===== src/rtl/io_uart.sv =====
// io_uart: memory-mapped 8N1 UART with a TX FIFO, single-byte RX buffer, status and divisor registers.
// Build option IO_UART_RX_EN: when defined the receive path exists; otherwise uart_rx is ignored.
module io_uart #(
  parameter logic [15:0] BASE_ADDR    = 16'h0000,
  parameter logic [15:0] CLKS_PER_BIT = 16'd104,
  parameter int          TX_DEPTH     = 4
) (
  input  logic        clk,
  input  logic        resetq,
  input  logic        io_read_enable,
  input  logic        io_write_enable,
  input  logic [15:0] io_address,
  input  logic [15:0] io_write_data,
  output logic [15:0] io_read_data,
  output logic        uart_tx,
  input  logic        uart_rx
);
  localparam int AW = (TX_DEPTH > 2) ? $clog2(TX_DEPTH) : 1;
  localparam logic [AW:0] DEPTH_C = (AW+1)'(TX_DEPTH);

  typedef enum logic [1:0] {S_IDLE = 2'd0, S_START = 2'd1, S_DATA = 2'd2, S_STOP = 2'd3} state_e;

  logic sel_data_s, sel_stat_s, sel_div_s;
  assign sel_data_s = (io_address == BASE_ADDR);
  assign sel_stat_s = (io_address == BASE_ADDR + 16'd4);
  assign sel_div_s  = (io_address == BASE_ADDR + 16'd8);

  logic [15:0] div_q, div_eff_s, bit_len_s;
  assign div_eff_s = (div_q == 16'd0) ? 16'd1 : div_q;
  assign bit_len_s = div_eff_s - 16'd1;

  // Divisor register
  always_ff @(posedge clk or negedge resetq) begin
    if (!resetq) div_q <= CLKS_PER_BIT;
    else if (io_write_enable && sel_div_s) div_q <= io_write_data;
    else div_q <= div_q;
  end

  logic [7:0]    fifo_q [TX_DEPTH];
  logic [AW-1:0] wr_ptr_q, rd_ptr_q;
  logic [AW:0]   count_q;
  logic          full_s, empty_s, push_s, pop_s;
  assign full_s  = (count_q == DEPTH_C);
  assign empty_s = (count_q == {(AW+1){1'b0}});
  assign push_s  = io_write_enable && sel_data_s && !full_s;

  // TX FIFO storage and pointers
  always_ff @(posedge clk or negedge resetq) begin
    if (!resetq) begin
      for (int i = 0; i < TX_DEPTH; i++) fifo_q[i] <= 8'h00;
      wr_ptr_q <= {AW{1'b0}};
      rd_ptr_q <= {AW{1'b0}};
      count_q  <= {(AW+1){1'b0}};
    end else begin
      if (push_s) begin
        fifo_q[wr_ptr_q] <= io_write_data[7:0];
        wr_ptr_q         <= wr_ptr_q + AW'(1'b1);
      end
      if (pop_s) rd_ptr_q <= rd_ptr_q + AW'(1'b1);
      count_q <= count_q + {{AW{1'b0}}, push_s} - {{AW{1'b0}}, pop_s};
    end
  end

  state_e      tx_state_q, tx_state_d;
  logic [15:0] tx_cnt_q, tx_cnt_d;
  logic [7:0]  tx_shift_q, tx_shift_d;
  logic [2:0]  tx_bit_q, tx_bit_d;
  logic        tx_q, tx_d, tx_done_s, tx_idle_s;
  assign tx_done_s = (tx_cnt_q == 16'd0);
  assign tx_idle_s = empty_s && (tx_state_q == S_IDLE);
  assign uart_tx   = tx_q;

  // TX state register; line output resets high asynchronously
  always_ff @(posedge clk or negedge resetq) begin
    if (!resetq) begin
      tx_state_q <= S_IDLE;
      tx_cnt_q   <= 16'd0;
      tx_shift_q <= 8'h00;
      tx_bit_q   <= 3'd0;
      tx_q       <= 1'b1;
    end else begin
      tx_state_q <= tx_state_d;
      tx_cnt_q   <= tx_cnt_d;
      tx_shift_q <= tx_shift_d;
      tx_bit_q   <= tx_bit_d;
      tx_q       <= tx_d;
    end
  end

  // TX next state: each bit reloads the counter from the current divisor
  always_comb begin
    tx_state_d = tx_state_q;
    tx_cnt_d   = tx_cnt_q;
    tx_shift_d = tx_shift_q;
    tx_bit_d   = tx_bit_q;
    pop_s      = 1'b0;
    case (tx_state_q)
      S_IDLE: begin
        if (!empty_s) begin
          tx_state_d = S_START;
          tx_cnt_d   = bit_len_s;
          tx_shift_d = fifo_q[rd_ptr_q];
          pop_s      = 1'b1;
        end else tx_state_d = S_IDLE;
      end
      S_START: begin
        if (tx_done_s) begin
          tx_state_d = S_DATA;
          tx_cnt_d   = bit_len_s;
          tx_bit_d   = 3'd0;
        end else tx_cnt_d = tx_cnt_q - 16'd1;
      end
      S_DATA: begin
        if (tx_done_s) begin
          tx_cnt_d = bit_len_s;
          if (tx_bit_q == 3'd7) tx_state_d = S_STOP;
          else begin
            tx_bit_d   = tx_bit_q + 3'd1;
            tx_shift_d = {1'b0, tx_shift_q[7:1]};
          end
        end else tx_cnt_d = tx_cnt_q - 16'd1;
      end
      S_STOP: begin
        if (tx_done_s && !empty_s) begin
          tx_state_d = S_START;
          tx_cnt_d   = bit_len_s;
          tx_shift_d = fifo_q[rd_ptr_q];
          pop_s      = 1'b1;
        end else if (tx_done_s) tx_state_d = S_IDLE;
        else tx_cnt_d = tx_cnt_q - 16'd1;
      end
      default: tx_state_d = S_IDLE;
    endcase
  end

  // TX line value for the next state
  always_comb begin
    case (tx_state_d)
      S_START: tx_d = 1'b0;
      S_DATA:  tx_d = tx_shift_d[0];
      default: tx_d = 1'b1;
    endcase
  end

  logic [7:0] rx_byte_s;
  logic       rx_valid_s, rx_ovr_flag_s, rx_ferr_flag_s;

`ifdef IO_UART_RX_EN
  logic [2:0]  rx_sync_q;
  logic        rx_s, rx_fall_s, rx_done_s, rd_data_s, rd_stat_s;
  state_e      rx_state_q, rx_state_d;
  logic [15:0] rx_cnt_q, rx_cnt_d, rx_half_s;
  logic [2:0]  rx_bit_q, rx_bit_d;
  logic [7:0]  rx_shift_q, rx_shift_d, rx_byte_q;
  logic        rx_valid_q, rx_ovr_q, rx_ferr_q;
  logic        rx_stop_smp_s, rx_store_s, rx_ovr_set_s, rx_ferr_set_s;

  assign rx_s      = rx_sync_q[1];
  assign rx_fall_s = rx_sync_q[2] && !rx_sync_q[1];
  assign rx_done_s = (rx_cnt_q == 16'd0);
  assign rx_half_s = (div_eff_s < 16'd2) ? 16'd1 : {1'b0, div_eff_s[15:1]};
  assign rd_data_s = io_read_enable && sel_data_s;
  assign rd_stat_s = io_read_enable && sel_stat_s;

  // RX synchronizer plus one delay stage for edge detection
  always_ff @(posedge clk or negedge resetq) begin
    if (!resetq) rx_sync_q <= 3'b111;
    else rx_sync_q <= {rx_sync_q[1:0], uart_rx};
  end

  // RX state register
  always_ff @(posedge clk or negedge resetq) begin
    if (!resetq) begin
      rx_state_q <= S_IDLE;
      rx_cnt_q   <= 16'd0;
      rx_bit_q   <= 3'd0;
      rx_shift_q <= 8'h00;
    end else begin
      rx_state_q <= rx_state_d;
      rx_cnt_q   <= rx_cnt_d;
      rx_bit_q   <= rx_bit_d;
      rx_shift_q <= rx_shift_d;
    end
  end

  // RX next state: start bit re-checked at half a bit, then samples at bit centres
  always_comb begin
    rx_state_d = rx_state_q;
    rx_cnt_d   = rx_cnt_q;
    rx_bit_d   = rx_bit_q;
    rx_shift_d = rx_shift_q;
    case (rx_state_q)
      S_IDLE: begin
        if (rx_fall_s) begin
          rx_state_d = S_START;
          rx_cnt_d   = rx_half_s - 16'd1;
        end else rx_state_d = S_IDLE;
      end
      S_START: begin
        if (rx_done_s && !rx_s) begin
          rx_state_d = S_DATA;
          rx_cnt_d   = bit_len_s;
          rx_bit_d   = 3'd0;
        end else if (rx_done_s) rx_state_d = S_IDLE;
        else rx_cnt_d = rx_cnt_q - 16'd1;
      end
      S_DATA: begin
        if (rx_done_s) begin
          rx_shift_d = {rx_s, rx_shift_q[7:1]};
          rx_cnt_d   = bit_len_s;
          if (rx_bit_q == 3'd7) rx_state_d = S_STOP;
          else rx_bit_d = rx_bit_q + 3'd1;
        end else rx_cnt_d = rx_cnt_q - 16'd1;
      end
      S_STOP: begin
        if (rx_done_s) rx_state_d = S_IDLE;
        else rx_cnt_d = rx_cnt_q - 16'd1;
      end
      default: rx_state_d = S_IDLE;
    endcase
  end

  // RX outputs: stop-bit verdict; a same-edge DATA read frees the buffer
  always_comb begin
    rx_stop_smp_s = (rx_state_q == S_STOP) && rx_done_s;
    rx_store_s    = rx_stop_smp_s && rx_s && (!rx_valid_q || rd_data_s);
    rx_ovr_set_s  = rx_stop_smp_s && rx_s && rx_valid_q && !rd_data_s;
    rx_ferr_set_s = rx_stop_smp_s && !rx_s;
  end

  // RX buffer and sticky flags
  always_ff @(posedge clk or negedge resetq) begin
    if (!resetq) begin
      rx_byte_q  <= 8'h00;
      rx_valid_q <= 1'b0;
      rx_ovr_q   <= 1'b0;
      rx_ferr_q  <= 1'b0;
    end else begin
      if (rx_store_s) rx_byte_q <= rx_shift_q;
      if (rx_store_s) rx_valid_q <= 1'b1;
      else if (rd_data_s) rx_valid_q <= 1'b0;
      if (rx_ovr_set_s) rx_ovr_q <= 1'b1;
      else if (rd_stat_s) rx_ovr_q <= 1'b0;
      if (rx_ferr_set_s) rx_ferr_q <= 1'b1;
      else if (rd_stat_s) rx_ferr_q <= 1'b0;
    end
  end

  assign rx_byte_s      = rx_byte_q;
  assign rx_valid_s     = rx_valid_q;
  assign rx_ovr_flag_s  = rx_ovr_q;
  assign rx_ferr_flag_s = rx_ferr_q;
`else
  logic unused_rx_s;
  assign unused_rx_s    = uart_rx;
  assign rx_byte_s      = 8'h00;
  assign rx_valid_s     = 1'b0;
  assign rx_ovr_flag_s  = 1'b0;
  assign rx_ferr_flag_s = 1'b0;
`endif

  // Read mux, valid only during a read strobe
  always_comb begin
    io_read_data = 16'h0000;
    if (io_read_enable && sel_data_s) io_read_data = {8'h00, rx_byte_s};
    else if (io_read_enable && sel_stat_s)
      io_read_data = {11'd0, rx_ferr_flag_s, rx_ovr_flag_s, rx_valid_s, tx_idle_s, full_s};
    else if (io_read_enable && sel_div_s) io_read_data = div_q;
    else io_read_data = 16'h0000;
  end
endmodule

===== config.mk =====
export PLATFORM = ihp-sg13g2
export DESIGN_NAME = io_uart
export DESIGN_NICKNAME = d
export VERILOG_FILES = /design/src/rtl/io_uart.sv
export SDC_FILE = /design/constraint.sdc
export NUM_CORES = 1
export LEC_CHECK = 0
export BUFFER_PORTS_ARGS = -buffer_cell sg13g2_buf_2
export CAP_MARGIN = 20
export CELL_PAD_IN_SITES_DETAIL_PLACEMENT = 0
export CELL_PAD_IN_SITES_GLOBAL_PLACEMENT = 1
export CORE_MARGIN = 30
export CORE_UTILIZATION = 40
export DETAILED_ROUTE_END_ITERATION = 10
export GPL_TIMING_DRIVEN = 1
export PLACE_DENSITY_LB_ADDON = 0.1
export SYNTH_ARGS = -nofsm -noshare
export SYNTH_HDL_FRONTEND = slang
export SYNTH_SLANG_ARGS = --single-unit

===== constraint.sdc =====
create_clock -name clk -period 1.9 [get_ports clk]
set_clock_uncertainty 0.05 [all_clocks]
set_input_delay 0.19 -clock clk [delete_from_list [all_inputs] [get_ports clk]]
set_output_delay 0.19 -clock clk [all_outputs]
set_load 0.01 [all_outputs]

== Word-level counts from Yosys, hierarchy flattened ==
Cells that the tools add are included.

* Shifts and indexed selects: 0
* Add/subtract/negate cells: 7
* Equal/unequal tests: 15
* Order comparisons: 3
* Mux-type cells: 35
* Multipliers: 0
* Divide/modulo/power cells: 0
* Bitwise operators: 2
* Reductions and logical operators: 22

{| class="wikitable"
|+ Operator list
! operator !! count
|-
| 16-bit two-way mux || 8
|-
| 8-bit two-way mux || 7
|-
| 16-bit zero test || 3
|-
| 16-bit case mux with 3 select lines || 1
|-
| 32-bit bitwise mux || 1
|-
| 16-bit by 1-bit subtractor with 16-bit output (second input constant) || 2
|-
| 8-bit case mux with 3 select lines || 1
|-
| 8-bit binary-select mux with 2-bit select || 1
|-
| 8-bit demux with 2-bit select || 1
|-
| 16-bit by 3-bit == test with 1-bit output (second input constant) || 1
|-
| 16-bit by 4-bit == test with 1-bit output (second input constant) || 1
|-
| 2-bit two-way mux || 5
|-
| 2-bit inequality test (second input constant) || 5
|-
| 1-bit logical AND || 9
|-
| 3-bit two-way mux || 3
|-
| 2-bit case mux with 4 select lines || 1
|-
| 2-bit == test (second input constant) || 3
|-
| 3-bit == test (second input constant) || 2
|-
| 3-bit >= comparator (second input constant) || 2
|-
| 2-bit inverter with 3-bit output || 2
|-
| 3-bit case mux with 2 select lines || 1
|-
| 5-bit AND reduction || 1
|-
| 2-bit by 1-bit adder with 2-bit output (second input constant) || 2
|-
| 2-bit by 1-bit == test with 1-bit output (second input constant) || 2
|-
| 15 further kinds || 19
|}

* Memories: 0
* Flip-flop bits (word level): 85
* Latch bits: 0
* Input port bits: 37
* Memory bits (read-only): 0
* Logic and storage cells: 98
* Memory bits (writable): 0
* Output and inout bits: 17

== Logic depth before layout (Yosys ltp) ==
Gate-level depths: netlist (run 1).

* Depth after elaboration: 7
* Depth in mapped cells: 9

== Worst setup path after synthesis (run 1) ==
No wires, ideal clock.

* Path type: in2reg
* Start: input io_address[14]
* End: register fifo_q[16] (netlist name)
* Setup slack: 0.494 ns
* Data required time: 1.728 ns
* Stages: 8
* Arrival: 1.234 ns
* Path through: nor4_2 -> and4_1 -> and4_1 -> buf_2 -> nand2_2 -> nor3_1 -> buf_2 -> mux2_1

* Word-level cells in the longest chain between the ends: 3

{| class="wikitable"
|+ RTL lines
! element !! line !! RTL
|-
| from (decl) || 12 || <nowiki>input logic [15:0] io_address,</nowiki>
|-
| 16-bit zero test || 24 || <nowiki>assign sel_data_s = (io_address == BASE_ADDR);</nowiki>
|-
| 1-bit logical AND (2 in series) || 45 || <nowiki>assign push_s = io_write_enable && sel_data_s && !full_s;</nowiki>
|-
| to (signal, indexed assignment) || 56 || <nowiki>fifo_q[wr_ptr_q] <= io_write_data[7:0];</nowiki>
|-
| to (decl) || 39 || <nowiki>logic [7:0] fifo_q [TX_DEPTH];</nowiki>
|}

No other way between the ends.
A chain may end at the register's enable or synchronous reset.

== Final worst setup path (run 1) ==
* Start: register tx_cnt_q[5]
* End: register tx_cnt_q[5]

* Word-level cells in the longest chain between the ends: 4
* Elaborated cells on any way between the ends: 9
* Classes of those cells: add/sub (1); eq/ne (1); mux (4); reduce/logical (3)

{| class="wikitable"
|+ RTL lines
! element !! line !! RTL
|-
| from (decl) || 65 || <nowiki>logic [15:0] tx_cnt_q, tx_cnt_d;</nowiki>
|-
| from (signal assigned) || 83 || <nowiki>tx_cnt_q <= tx_cnt_d;</nowiki>
|-
| 16-bit by 1-bit subtractor with 16-bit output / 16-bit zero test (equally long branches) || - ||
|-
| 16-bit two-way mux / 1-bit logical AND (equally long branches) || 129, 124 ||
|-
| 16-bit two-way mux / 3-bit inequality test (equally long branches) || - ||
|-
| 16-bit case mux with 3 select lines / 2-bit AND reduction (equally long branches) || - ||
|}

Several ways; a longest one is shown, not always the timed one. The select of a mux whose other input is x is not followed.

==> results of run 1 <==
cell usage in the layout (no fill, tap or decap), drive strengths merged, types with 4 or more instances in the layout:
master  count
and2       22
buf       108
o21ai      24
nor2       30
nor4       15
nor3       17
a22oi      10
nand2b      9
or2         5
and3        4
a221oi     18
xnor2       9
nand2      42
dfrbpq     85
inv        27
mux4        8
mux2       48
nand3      18
a21oi      19
nor2b      13
or4         4
per-stage QoR:
step                      instance area (µm²)  hold slack (ns)  instances  setup WS [ns]  total power [mW]
after floorplan                          8471           0.2153        465         0.4944             3.275
after global placement                   8921           0.2286        522         0.1650             3.395
after detailed placement                 8921           0.2312        522         0.1913             3.405
after CTS                                9747          0.01136        551         0.1693             5.297
after global routing                     9747         0.004497        551        0.01051             5.433
final                                    9747          0.02860        551         0.1867             5.261
power by group through the flow:
stage	combinational, mW	sequential, mW	clock (mW)
after global routing	0.647	2.81	1.97
after floorplan	0.523	2.75	0
after detailed placement	0.592	2.81	0
after CTS	0.598	2.79	1.91
after global placement	0.586	2.81	0
final	0.594	2.79	1.87
final timing paths:
check,slack [ns],from,to
setup / recovery,0.19,tx_cnt_q[5],tx_cnt_q[5]
hold / removal,0.03,io_write_data[5],div_q[5]
setup reg to reg,0.19,tx_cnt_q[5],tx_cnt_q[5]
hold reg to reg,0.24,tx_shift_q[2],tx_shift_q[2]
max in group asynchronous,1.14,resetq,fifo_q[0]
min in group asynchronous,0.11,resetq,fifo_q[30]
cells by family (layout without fill, tap and decap cells):
family          Yosys count  in the layout  synth area share (%)
compound gates           74             74                 9.484
xor+xnor                 12             12                 2.056
buf+inv                  50            136                 4.991
flops                    85             85                 49.16
mux                      56             56                 13.88
simple gates            188            188                 20.43
worst max-delay path: stages (launching register included):
cell and delay, ns:
dfrbpq_1 0.22, nor4_1 0.28, and3_1 0.27, nand3_1 0.11
a221oi_1 0.14, buf_1 0.17, buf_1 0.21, a221oi_1 0.13
repair_timing:
action	CTS	global route
endpoints found under the setup margin	0	0
endpoints found under the hold margin	1	0
hold buffers	1	0
per-layer routing:
layer | vias to the layer above | track usage [%]
Metal5 | - | 0
Metal4 | 0 | 0
Metal3 | 37 | 8.336
Metal2 | 1694 | 13.82
Metal1 | 1898 | -
flip-flops by register name, summed over array words and instances (netlist names):
register    flops
rd_ptr_q        2
tx_state_q      2
uart_tx         1
tx_bit_q        3
tx_shift_q      8
div_q          16
tx_cnt_q       16
wr_ptr_q        2
count_q         3
fifo_q         32
layout make-up:
| type | count | area, µm² | share of cell area [%] |
|---|---|---|---|
| clock inverter | 11 | 59.88 | 0.6143 |
| clock buffer | 17 | 749.3 | 7.688 |
| inverter | 16 | 87.09 | 0.8935 |
| sequential | 85 | 4164 | 42.72 |
| timing repair buffer | 92 | 802.0 | 8.228 |
| multi-input combinational | 330 | 3885 | 39.85 |
==> results.cfg, run 1 <==
[clock_tree]
post-cts-setup-buffers = 0
clockBufferDepth = 2
cts_max_level = 4
post_cts_resized = 0
cts_buffers = 17
cts_root_buf = buf_8
cts_tree = done
clock_sinks = 85
clock_latency_ns = 0.29
clk_pin_slew_ns = 0.03

[pwr]
p_sw_share_pct = 18.97
comb_power_share_pct = 11.3
seqPwrFrac_pct = 53.1
power.density_nw_per_um2 = 539.8
clockPowerShare_pct = 35.6
leakagePower_nw = 749.4
ir_drop_mv = 13.04
intPower_mw = 4.262
p_sw_uw = 998.1

[sta]
finalHoldViolCount = 0
slew_viol_final = 0
period_share_pct = 90.17
fanout_violations = 1
setup_viol = 0
post-route-min-period_ns = 1.713
tightest_slew_ns = 0.4020
fmax_ghz = 0.5837
tns_ns = 0
slew_headroom_pct = 83.97
grt_setup_unrepaired = no

[route]
via_count = 3629
drt_wl_total_um = 16650
metal4WireLength_um = 232
drtIter0Drc = 143
metal3WireLength_um = 6985
drc_errors = 0
highest_layer = Metal4
first_pass_iters = 4
ant_nets = 0
metal2Wirelength_um = 9431
viasPerCell = 6.586
wire_per_inst_um = 30.21

[synth]
synth_area_leader_cell = dfrbpq_1
synthDistinctLibCells = 35
synth_area_leaders = dfrbpq_1 (49%), mux2_1 (10%), mux4_1 (3.6%)
avgSynthCellArea_um2 = 18.22
synth_seq_area_share_pct = 49.16
ys_warn_count = 1
synth_cells = 465
synth_area_um2 = 8471
ys_ff_latch = 85
netlist_top_cells_count = dfrbpq_1 (85), mux2_1 (48), nand2_1 (38)
synth_ff_type = dfrbpq_1
netlist.area_leader.share_pct = 49.16
synth_most_common_cell = dfrbpq_1
syn-num-nets = 502

[global_route]
grt_pass1_vias = 3846
grt_use_total_pct = 5.397
grt.overflow.total = 0
antenna_found_initial = 0
grt_max_degree = 17
grt_pass1_wl_um = 25920

[floorplanning]
n_tap_cell = 0
row_count = 38
die_y_um = 205.5
io_pins = 54
die_x_um = 205.5
start_util_pct = 40.68
dieArea_um2 = 42240
core_area_um2 = 20820

[final_layout]
drive_gt1_share_pct = 15.61
diodes = 0
nNetsFinal = 579
syn_to_final_growth_pct = 15.06
fillCellCount = 1209
final_util_pct = 46.81

[place]
place_hpwl_um = 12890
gp_congestion = 0.4834
io_buffers = 52

[setup_path]
crit_type = reg2reg
critical_path_required_ns = 2.00
start_kind = register
reg2reg_depth = 7
cp_max_fo = 8
endpoint_kind = register
cp.arrival_ns = 1.82

[flow_run]
max_cap_viol_count = 0

[status]
violations = fanout limit
outcome = finished with violations

[hold_path]
hp-class = in2reg
holdPathStages = 2
Note: power is estimated with default switching activity, not from simulation.
==> run 2, diff against run 1 <==
Settings changed: HOLD_SLACK_MARGIN set to 0.12, MAX_ROUTING_LAYER set to Metal4.
==> results.cfg, run 2 (same netlist as run 1, synthesis figures left out) <==
[status]
outcome = finished with violations
violations = fanout limit

[final_layout]
postLayoutCellArea_um2 = 10010
largest_reg_flops = 32
diodes = 0
nNetsFinal = 595
drive_gt1_share_pct = 15.17
largest_register = fifo_q
final_common_cell = dfrbpq_1
finalNonFillerCells = 567
reg_top3 = fifo_q: 32 flops, div_q: 16 flops, tx_cnt_q: 16 flops
syn_to_final_growth_pct = 18.14
mostFrequentLayoutCells = dfrbpq_1 (85), buf_2 (56), mux2_1 (48), nand2_1 (38), buf_1 (33)

[route]
ant_nets = 0
drt_wl_total_um = 16740
drtIter0Drc = 174
wire_per_inst_um = 29.53
via_count = 3699
first_pass_iters = 4
drc_errors = 0
viasPerCell = 6.524

[setup_path]
crit_type = reg2reg
worst_path_max_delay_cell = nor4_1
critPathMaxStageDelay_ns = 0.28
ff2ff_setup_slack_ns = 0.16
cp_cell_sequence = nor4_1 > and3_1 > nand3_1 > a221oi_1 > buf_1 > buf_1 > a221oi_1
reg2reg_depth = 7
worst-path-buf-inv = 2
critical_path_required_ns = 2.01
worstReg2RegEnd = tx_cnt_q[5]
endpoint_kind = register
start_kind = register
cp.arrival_ns = 1.85
cp_max_fo = 8
crit_start = tx_cnt_q[5]
crit_family = simple AND/OR/NAND/NOR gates
worstReg2RegStart = tx_cnt_q[5]

[sta]
slew_headroom_pct = 84.04
setup_viol = 0
period_share_pct = 91.78
fmax_ghz = 0.5735
tns_ns = 0
post-route-min-period_ns = 1.744
fanout_violations = 1
grt_setup_unrepaired = no
finalHoldViolCount = 0
tightest_slew_ns = 0.4002
slew_viol_final = 0

[floorplanning]
core_area_um2 = 20820
dieArea_um2 = 42240
die_y_um = 205.5
start_util_pct = 40.68
io_pins = 54
row_count = 38
die_x_um = 205.5
n_tap_cell = 0

[global_route]
grt_pass1_wl_um = 26280
grt_pass1_vias = 3917
grt_use_total_pct = 7.548
antenna_found_initial = 0
grt_max_degree = 17
grt.overflow.total = 0

[place]
io_buffers = 52
dp.cells = 522
place_area_um2 = 8921
gp_congestion = 0.5882
place_hpwl_um = 12890

[clock_tree]
clock_sinks = 85
clockBufferDepth = 2
clock_latency_ns = 0.30
cts_root_buf = buf_8
cts_buffers = 17
clk_pin_slew_ns = 0.03
post-cts-setup-buffers = 0
cts_tree = done
cts_max_level = 4

[hold_path]
holdPathStages = 3
hp-class = in2reg
hold_end = div_q[5]
hp-start = io_address[3]

[pwr]
ir_drop_mv = 13.08
leakagePower_nw = 739.9
power.density_nw_per_um2 = 528.8
total_power_mw = 5.293

[flow_run]
max_cap_viol_count = 0
run 2: cell types whose count changed in the layout (fill, tap and decap cells not counted), sizes merged:
| cell | previous run | this run |
|---|---|---|
| dlygate4sd3 | 1 | 17 |
run 2: where the power goes:
| group | total [mW] | internal [mW] | switching, mW |
|---|---|---|---|
| clock | 1.88 | 1.28 | 0.605 |
| combinational | 0.615 | 0.345 | 0.269 |
| sequential | 2.80 | 2.66 | 0.137 |
run 2: timing repair:
item,in CTS,in global routing
hold endpoints to repair,51,0
gates resized for setup,0,0
hold buffers,17,0
run 2: final cells by class:
cell class              instances  area, µm²
fillers                      1184      10810
flip-flops and latches         85       4164
multi-input cells             330       3885
repair buffers                108       1063
clock buffers                  17      749.3
inverters                      16      87.09
clock inverters                11      59.88
run 2: routing by layer:
layer	vias up	global-route usage, %	routed length [µm]
Metal2	1715	14.33	9590
Metal3	51	8.148	6890
Metal1	1933	-	-
Metal5	-	-	0
Metal4	0	0	262
run 2: worst max path at each step:
stage | slack, ns | cells after the start | to
2_1_floorplan | 0.49 | 8 | fifo_q[16]
3_3_place_gp | 0.16 | 7 | tx_cnt_q[5]
3_5_place_dp | 0.19 | 7 | tx_cnt_q[4]
4_1_cts | 0.17 | 7 | tx_cnt_q[5]
5_1_grt | 0.01 | 7 | tx_cnt_q[5]
6_report | 0.16 | 7 | tx_cnt_q[5]
run 2: tightest hold or removal path, stage by stage:
cell	delay [ns]
buf_2	0.08
nand2_1	0.13
o21ai_1	0.08
run 2: through the flow:
step | utilization [%] | hold slack (ns) | setup slack, ns
finish | 48.07 | 0.1636 | 0.1563
global route | 48.07 | 0.2060 | 0.01046
CTS | 48.07 | 0.1618 | 0.1693
detailed placement | 42.85 | 0.2312 | 0.1913
global placement | 42.85 | 0.2286 | 0.1650
floorplan | - | 0.2153 | 0.4944
==> run 3, diff against run 2 <==
Clock period 1.9 ns to 1.5 ns, I/O delays scaled along.
==> results.cfg, run 3 (same netlist as run 1, synthesis figures left out) <==
[floorplanning]
io_pins = 54
core_area_um2 = 20820
dieArea_um2 = 42240
n_tap_cell = 0
die_x_um = 205.5
row_count = 38
start_util_pct = 40.68
die_y_um = 205.5

[route]
drc_errors = 0
wire_per_inst_um = 27.72
viasPerCell = 6.210
ant_nets = 0
via_count = 3788
drt_wl_total_um = 16910
drtIter0Drc = 191
first_pass_iters = 4

[setup_path]
start_kind = register
endpoint_kind = register
crit_type = reg2reg
reg2reg_depth = 8
critical_path_required_ns = 1.62
cp_max_fo = 6
cp.arrival_ns = 1.61

[clock_tree]
cts_tree = done
cts_root_buf = buf_8
clockBufferDepth = 2
clk_pin_slew_ns = 0.03
cts_max_level = 4
clock_sinks = 85
clock_latency_ns = 0.30
cts_buffers = 17

[global_route]
gr-usage-metal2_pct = 14.63
grt.overflow.total = 0
antenna_found_initial = 0
gr-usage-metal4_pct = 0
grt_pass1_vias = 4047
busiest_layer = Metal2
grt.metal3_usage_pct = 8.108
grt_use_total_pct = 7.625
grt_pass1_wl_um = 26760
grt_max_degree = 17

[sta]
setup_viol = 0
slew_headroom_pct = 89.71
slew_viol_final = 0
finalHoldViolCount = 0
tightest_slew_ns = 0.2580
fmax_ghz = 0.6718
tns_ns = 0
fanout_violations = 1
period_share_pct = 99.24
whs_ns = 0.1458
post-route-min-period_ns = 1.489
grt_setup_unrepaired = yes

[place]
io_buffers = 52
dp.cells = 559
gp_congestion = 0.5883
place_hpwl_um = 13320

[final_layout]
mostFrequentLayoutCells = dfrbpq_1 (84), buf_1 (61), buf_2 (57), mux2_1 (48), nand2_1 (37)
syn_to_final_growth_pct = 24.54
final_common_cell = dfrbpq_1
largest_reg_flops = 32
largest_register = fifo_q
drive_gt1_share_pct = 17.21
reg_top3 = fifo_q: 32 flops, div_q: 16 flops, tx_cnt_q: 16 flops
diodes = 0
nNetsFinal = 638
fillCellCount = 1191
finalNonFillerCells = 610

[status]
outcome = finished with violations
violations = fanout limit

[pwr]
power.density_nw_per_um2 = 638.3
total_power_mw = 6.735
ir_drop_mv = 9.631
leakagePower_nw = 710.4

[hold_path]
holdPathStages = 3
hp-class = in2reg

[flow_run]
max_cap_viol_count = 0
[run 3: cell count changes in the layout (fill, tap and decap cells not counted), moves of 2 or more]
cell / before / now
buf_4: 1 / 5
buf_1: 33 / 61
buf_8: 2 / 9
dlygate4sd3_1: 17 / 19
nor4_1: 12 / 10
nor4_2: 3 / 5
[run 3: metrics by stage]
step | utilization (%) | setup slack (ns) | area, µm²
2_1_floorplan | - | 0.1005 | 8471
3_3_place_gp | 44.89 | -0.02889 | 9346
3_5_place_dp | 44.89 | -0.05173 | 9346
4_1_cts | 50.38 | 0.004522 | 10490
5_1_grt | 50.67 | -0.07398 | 10550
6_report | 50.67 | 0.01135 | 10550
[run 3: worst max-delay path: stages (launching register included)]
cell,delay [ns]
dfrbpq_1,0.18
or4_1,0.30
nor2_2,0.14
nand3_1,0.10
a221oi_1,0.22
buf_4,0.19
buf_8,0.09
a221oi_1,0.06
inv_1,0.04
[run 3: timing repair]
action                                 4_1_cts  5_1_grt
endpoints found under the hold margin       51        0
resized for setup                            2        6
setup buffers                                2        2
pin swaps                                    1        6
hold buffers                                19        0
setup endpoints to repair                   15       25
[run 3: layer usage]
layer,vias up,routed length [µm]
Metal3,53,6759
Metal2,1718,9909
Metal4,0,243
Metal1,2017,-
Metal5,-,0
[run 3: path summary, 6_finish.rpt]
check,start,to,slack (ns)
max,tx_cnt_q[12],tx_cnt_q[11],0.01
min,io_address[3],div_q[3],0.15
max reg2reg,tx_cnt_q[12],tx_cnt_q[11],0.01
min reg2reg,tx_shift_q[2],tx_shift_q[2],0.24
max in group asynchronous,resetq,fifo_q[16],0.52
min in group asynchronous,resetq,fifo_q[14],0.41
[run 3: power breakdown]
part | internal (mW) | switching (mW) | total, mW
logic | 0.480 | 0.394 | 0.874
registers | 3.37 | 0.143 | 3.51
clock network | 1.62 | 0.731 | 2.35
[run 3: area by class of cell]
| class | count | area (µm²) | area share (%) |
|---|---|---|---|
| clock buffers | 17 | 749.3 | 7.102 |
| inverters | 16 | 87.09 | 0.8255 |
| flip-flops and latches | 85 | 4166 | 39.48 |
| repair buffers | 151 | 1577 | 14.94 |
| multi-input cells | 330 | 3912 | 37.08 |
| clock inverters | 11 | 59.88 | 0.5675 |
